`config.mk`:
```
export PLATFORM = asap7
export DESIGN_NAME = mem_pool_write_xbar
export DESIGN_NICKNAME = d
export VERILOG_FILES = /design/src/rtl/mem_pool_write_xbar.sv
export SDC_FILE = /design/constraint.sdc
export NUM_CORES = 2
export LEC_CHECK = 0
export BUFFER_PORTS_ARGS = -buffer_cell BUFx2_ASAP7_75t_R
export CAP_MARGIN = 5
export CORE_AREA = 1 1 62.4 62.6
export CORNER = TC
export DETAILED_ROUTE_END_ITERATION = 6
export DIE_AREA = 0 0 63.4 63.6
export SYNTH_ARGS = -nofsm -noshare
export SYNTH_HDL_FRONTEND = slang
export SYNTH_SLANG_ARGS = --single-unit
```
`constraint.sdc`:
```
# times in ps, capacitances in fF
create_clock -name clk -period 490 [get_ports clk]
set_input_delay 0 -clock clk [delete_from_list [all_inputs] [get_ports clk]]
set_output_delay 0 -clock clk [all_outputs]
set_load 2 [all_outputs]
```
`src/rtl/mem_pool_write_xbar.sv`:
```
`default_nettype none
// ============================================================================
//  Module   : mem_pool_write_xbar
//  Purpose  : Write crossbar from SRC_NUM requesters to IMG_GRP_NUM image
//             memory groups. One global round-robin pass per cycle grants
//             whole (possibly multi-group broadcast) requests atomically;
//             granted writes reach the pool through one register per group.
//  Option   : `define MPW_STALL_STAT_EN adds per-source 16-bit stall counters
//             (stat_clr_i / stall_cnt_o).
//  Revision : 1.0 - initial release
// ============================================================================
module mem_pool_write_xbar #(
    parameter int IMG_GRP_NUM     = 3,
    parameter int SRC_NUM         = 3,
    parameter int ROW_PARA        = 4,
    parameter int CHL_PARA        = 8,
    parameter int BANK_ADDR_WIDTH = 12,
    parameter int BANK_UNIT_WIDTH = 8,
    localparam int ADDR_W = ROW_PARA * BANK_ADDR_WIDTH,
    localparam int DATA_W = ROW_PARA * CHL_PARA * BANK_UNIT_WIDTH
) (
    input  logic                            clk,
    input  logic                            rst_n,
    input  logic [SRC_NUM*IMG_GRP_NUM-1:0]  src_group_id_i,
    input  logic [SRC_NUM*ROW_PARA-1:0]     src_bank_en_i,
    input  logic [SRC_NUM*ADDR_W-1:0]       src_addr_i,
    input  logic [SRC_NUM*DATA_W-1:0]       src_data_i,
    output logic [SRC_NUM-1:0]              src_ready_o,
    output logic [IMG_GRP_NUM*ROW_PARA-1:0] write_bank_en_o,
    output logic [IMG_GRP_NUM*ADDR_W-1:0]   write_addr_o,
    output logic [IMG_GRP_NUM*DATA_W-1:0]   write_data_o
`ifdef MPW_STALL_STAT_EN
    ,
    input  logic                            stat_clr_i,
    output logic [SRC_NUM*16-1:0]           stall_cnt_o
`endif
);

    localparam int c_PTR_W = (SRC_NUM > 1) ? $clog2(SRC_NUM) : 1;

    logic [c_PTR_W-1:0]     r_rr_ptr;
    logic [c_PTR_W-1:0]     w_rr_next;
    logic [SRC_NUM-1:0]     w_grant;
    logic [SRC_NUM-1:0]     w_valid;
    logic [IMG_GRP_NUM-1:0] w_claimed;
    logic [c_PTR_W-1:0]     w_owner [IMG_GRP_NUM];
    logic                   w_any;
    int                     w_first;
    int                     w_idx;
    logic [IMG_GRP_NUM-1:0] w_mask;

    // Round-robin pass: visit sources from r_rr_ptr, grant a source only if
    // none of its groups is already claimed (keeps broadcasts atomic).
    always_comb begin
        w_claimed = '0;
        w_grant   = '0;
        w_valid   = '0;
        w_any     = 1'b0;
        w_first   = 0;
        w_idx     = 0;
        w_mask    = '0;
        for (int g = 0; g < IMG_GRP_NUM; g++) begin
            w_owner[g] = '0;
        end
        for (int k = 0; k < SRC_NUM; k++) begin
            w_idx = int'(r_rr_ptr) + k;
            if (w_idx >= SRC_NUM) begin
                w_idx = w_idx - SRC_NUM;
            end
            w_mask = src_group_id_i[w_idx*IMG_GRP_NUM +: IMG_GRP_NUM];
            w_valid[w_idx] = |w_mask;
            if ((|w_mask) && ((w_mask & w_claimed) == '0)) begin
                w_grant[w_idx] = 1'b1;
                w_claimed      = w_claimed | w_mask;
                for (int g = 0; g < IMG_GRP_NUM; g++) begin
                    if (w_mask[g]) begin
                        w_owner[g] = c_PTR_W'(w_idx);
                    end
                end
                if (!w_any) begin
                    w_any   = 1'b1;
                    w_first = w_idx;
                end
            end
        end
    end

    // Pointer advances past the first source granted in visit order.
    always_comb begin
        w_rr_next = r_rr_ptr;
        if (w_any) begin
            w_rr_next = (w_first + 1 >= SRC_NUM) ? '0 : c_PTR_W'(w_first + 1);
        end
    end

    // Reset suppresses every grant so nothing is accepted while rst_n is low.
    assign src_ready_o = w_grant & {SRC_NUM{rst_n}};

    // Round-robin pointer register.
    always_ff @(posedge clk or negedge rst_n) begin
        if (!rst_n) begin
            r_rr_ptr <= '0;
        end else begin
            r_rr_ptr <= w_rr_next;
        end
    end

    // Per-group output stage: load the owning source, otherwise drop the
    // enables while address/data keep their previous value.
    always_ff @(posedge clk or negedge rst_n) begin
        if (!rst_n) begin
            write_bank_en_o <= '0;
            write_addr_o    <= '0;
            write_data_o    <= '0;
        end else begin
            for (int g = 0; g < IMG_GRP_NUM; g++) begin
                if (w_claimed[g]) begin
                    write_bank_en_o[g*ROW_PARA +: ROW_PARA] <=
                        src_bank_en_i[int'(w_owner[g])*ROW_PARA +: ROW_PARA];
                    write_addr_o[g*ADDR_W +: ADDR_W] <=
                        src_addr_i[int'(w_owner[g])*ADDR_W +: ADDR_W];
                    write_data_o[g*DATA_W +: DATA_W] <=
                        src_data_i[int'(w_owner[g])*DATA_W +: DATA_W];
                end else begin
                    write_bank_en_o[g*ROW_PARA +: ROW_PARA] <= '0;
                end
            end
        end
    end

`ifdef MPW_STALL_STAT_EN
    logic [15:0] r_stall_cnt [SRC_NUM];

    // Saturating stall counters; clear wins over increment.
    always_ff @(posedge clk or negedge rst_n) begin
        if (!rst_n) begin
            for (int s = 0; s < SRC_NUM; s++) begin
                r_stall_cnt[s] <= '0;
            end
        end else begin
            for (int s = 0; s < SRC_NUM; s++) begin
                if (stat_clr_i) begin
                    r_stall_cnt[s] <= '0;
                end else if (w_valid[s] && !w_grant[s] && (r_stall_cnt[s] != 16'hFFFF)) begin
                    r_stall_cnt[s] <= r_stall_cnt[s] + 16'd1;
                end
            end
        end
    end

    // Flatten counters onto the packed status bus.
    always_comb begin
        stall_cnt_o = '0;
        for (int s = 0; s < SRC_NUM; s++) begin
            stall_cnt_o[s*16 +: 16] = r_stall_cnt[s];
        end
    end
`endif

endmodule
`default_nettype wire

```
==> implementation parameters <==
Parameter                              Value

Outcome
  Result of the run    complete, but fails checks
  Failing checks    hold timing, setup timing

Route
  Detailed-route vias per instance    around 8
  Detailed Route WL    58.8 mm
  Wirelength per Cell    roughly 3.9 um
  Vias    around 120k
  Remaining routing DRC violations    0
  Router iterations before antenna repair    6
  Post-route ant nets    0
  DRT iter0 DRCs    ~3200

Clock tree
  Buffer levels on the longest clock path    3
  TritonCTS clock tree    done
  Root Driver    BUFx16f
  Max H-tree Level    2
  Clock Sink Count    a little over 900
  Worst-Skew Late Latency    114 ps
  Clock buffers created by TritonCTS    just under 60
  Clock edge transition at the registers on the reported setup and hold paths    18 ps

Timing
  Achievable clock frequency    about 1.9 GHz
  Worst clock skew    20.9 ps
  Shortest period the worst path allows    528 ps
  Crit path setup slack, layout    -38.5 ps
  Unrepaired setup endpoints after global routing    yes
  Finish-stage setup viols    slightly above 900
  Max Slew Vio Count    0
  Final critical-path share of the clock period    108%
  Hold violation count in the final report    276
  Final hold slack    -37.2 ps
  Slew of the pin with the lowest slew margin    297 ps
  Relative slew slack    between 7 and 8%

Die
  Placement row count    approximately 230
  Die W    63.4 um
  Die outline area    4030 um^2
  Standard cell core area    ~3800 um^2
  Die outline height    between 60 and 70 um
  Starting utilization of the core area    24.9%
  Total I/O pin count    1862

Final layout
  Number of diodes    0
  Total Nets Final    approximately 15000
  Area growth from synthesis to layout    67.7%
  Final design instance area without fill    1570 um^2
  Share of post-route cells with drive strength above 1    a little over three fifths

Synthesis
  Count of cell types in the netlist    37
  Sequential fraction of the synthesis area    a little under two fifths
  FF+latch count, synth    roughly 930
  Post-Synthesis Mean Instance Area    0.139 um^2
  Share of async-settable or async-resettable flops after synthesis    100%
  Leading register cell type out of synthesis    DFFASRHQNx1
  Syn Inst Count    approximately 6700
  Cell area after technology mapping    slightly above 900 um^2
  Number of warnings printed during yosys synthesis    1

Setup path
  Startpoint type of the worst setup path    flip-flop
  Slowest Stage Delay on Critical Path    65 ps
  Beginning of the worst register-to-register path    r_rr_ptr[0]
  Slowest stage cell on the critical path    DFFASRHQNx1
  Worst Setup End Kind    flip-flop
  CP required    573 ps
  Worst setup path class    reg -> reg
  Endpoint of the most critical setup path    write_data_o[265]
  Number of stages on the worst setup path    17
  CP bufs+invs    8
  Cell family with the largest share of critical-path delay    buffers and inverters
  Terminus of the critical flop-to-flop path    write_data_o[265]
  Worst reg-to-reg setup slack    -38 ps
  CP Cell Sequence    BUFx6f -> BUFx12f -> NAND2x2 -> OA21x2 -> OR3x1 -> BUFx3 -> AND2x2 -> BUFx6f -> AND5x1 -> AO31x2 -> BUFx3 -> BUFx6f -> BUFx3 -> BUFx12f -> OA21x2 -> AO21x1 -> OA21x2
  Critical path launch point    r_rr_ptr[0]
  Top fanout value on the critical path    32
  Worst Reg2Reg Path Length in Cells    17
  Data arrival time of the critical path    a little over 600 ps

Power and ir drop
  Worst vdd ir    between 8 and 9 mV
  Power Total    between 30 and 40 mW
  Leakage power    1280 nW
  Power density over cell area    between 15000 and 20000 nW/um^2

Hold path
  Hold Path Class    in -> reg

Placement
  Routability cong.    about 0.65
  Total placed instance area    1160 um^2
  Dpl hpwl    39.9 mm
  Number of input and output port buffers inserted    between 1500 and 2000

GRT
  Maximum number of pins on one net before global-route repair    110
  Leftover overflow at the end of global routing    0
  First-pass GRT wire length    a little under 70 mm
  All-layer global routing usage    roughly 15%
  Via count of the first global-routing pass    around 85000

Flow run
  Number of violations of the max-capacitance limit    0
## routing by layer
metal,share of wire [%],vias up,global-route usage [%],wire length (um)
M1,-,38000,-,-
M2,26,62100,30.6,15300
M3,45,17200,28.2,26200
M4,21,3343,8.44,12100
M5,8.3,210,5.44,4890
M6,0.31,30,0.141,184
M7,0.12,-,0,68
## tightest hold or removal path, cell delays in order
cell	delay (ps)
BUFx2	16
BUFx2	19
BUFx2	23
OAI22x1	15
AOI21x1	9
## registers in the layout, summed over array words and instances (netlist names)
signal / count
write_bank_en_o: 12
write_data_o: 768
r_rr_ptr: 2
write_addr_o: 144
## repair_timing
action	CTS	global route
pin swaps	28	72
hold buffers	2062	2495
hold endpoints to repair	1588	924
setup buffers	47	64
gates cloned	29	40
endpoints found under the setup margin	919	926
## cells in the mapped netlist (all sizes together) (2+ instances only)
library cell	n	area (um^2)
OA21	627	64.0
OR3	11	0.962
AO31	307	71.6
OAI22	304	44.3
AND2	26	2.39
AND3	5	0.437
OAI21	3	0.350
BUF	723	56.7
AO221	2	0.292
AND4	307	31.3
OR4	2	0.204
OA211	334	39.0
AO22	4	0.525
NAND2	20	1.75
NAND3	4	0.642
AO21	925	80.9
OR2	7	0.612
AND5	2	0.408
INV	936	40.9
OA22	304	44.3
DFFASRHQN	926	351
OA31	9	1.97
AOI22	2	0.292
NOR3	4	0.642
AOI21	612	71.4
AOI211	2	0.350
NOR2	316	27.7
## area by class of cell
type / count / area [um^2]
fill: 15500 / 2190
timing repair buffer: 7239 / 594
multi-input combinational: 4141 / 488
sequential: 926 / 351
inverter: 936 / 41.0
tie: 926 / 40.5
clock buffer: 78 / 29.5
tap: 683 / 19.9
clock inverter: 33 / 4.64
## cell usage in the layout (no fill, tap or decap), drive strengths merged
master,instances
OA222,1
DFFASRHQN,926
AO221,2
OR4,2
OR3,11
NOR3,4
AO21,925
AO31,307
INV,962
AND3,5
OA22,304
BUF,7317
CKINVDC,7
AND4,307
NOR2,316
AND5,2
TIEHI,926
OA31,9
OAI22,304
AO32,1
OA211,334
AO22,4
AND2,26
OA21,627
AOI211,2
NAND3,4
NAND2,20
AOI21,612
OR2,7
AOI22,2
OAI21,3
## worst min path at each step
stage,endpoint,start,cells past startpoint,slack (ps)
2_1_floorplan,r_rr_ptr[0],rst_n,0,-21
3_3_place_gp,write_data_o[625],rst_n,1,25
3_5_place_dp,write_data_o[369],rst_n,1,24
4_1_cts,write_data_o[233],src_data_i[745],5,-96
5_1_grt,write_data_o[108],src_data_i[364],6,-49
6_report,write_data_o[127],src_data_i[639],5,-37
## report_power, final
group / switching (mW) / internal, mW
sequential: 0.612 / 4.36
clock: 0.979 / 1.39
combinational: 12.5 / 11.1
## through the flow
step / util [%] / TNS (ps) / std cells / worst slack [ps] / hold WS [ps]
floorplan: - / 0 / 7652 / 13.5 / -21.2
global placement: 30.7 / -7383 / 10100 / -27.6 / 24.9
detailed placement: 30.7 / -9621 / 10100 / -30.1 / 23.6
CTS: 36.2 / -29103 / 12400 / -55.4 / -95.5
global route: 41.7 / -39648 / 15000 / -54.3 / -48.9
finish: 41.7 / -21564 / 15000 / -38.5 / -37.2
## cells by family (layout without fill, tap and decap cells)
family,after synthesis,in the layout,share of synthesized area (%)
simple gates,704,704,7.17
compound gates,3437,3437,44.9
other cells,1,926,0.00468
buf+inv,1659,8286,10.4
flops,926,926,37.5
Note: power is estimated with default switching activity, not from simulation.
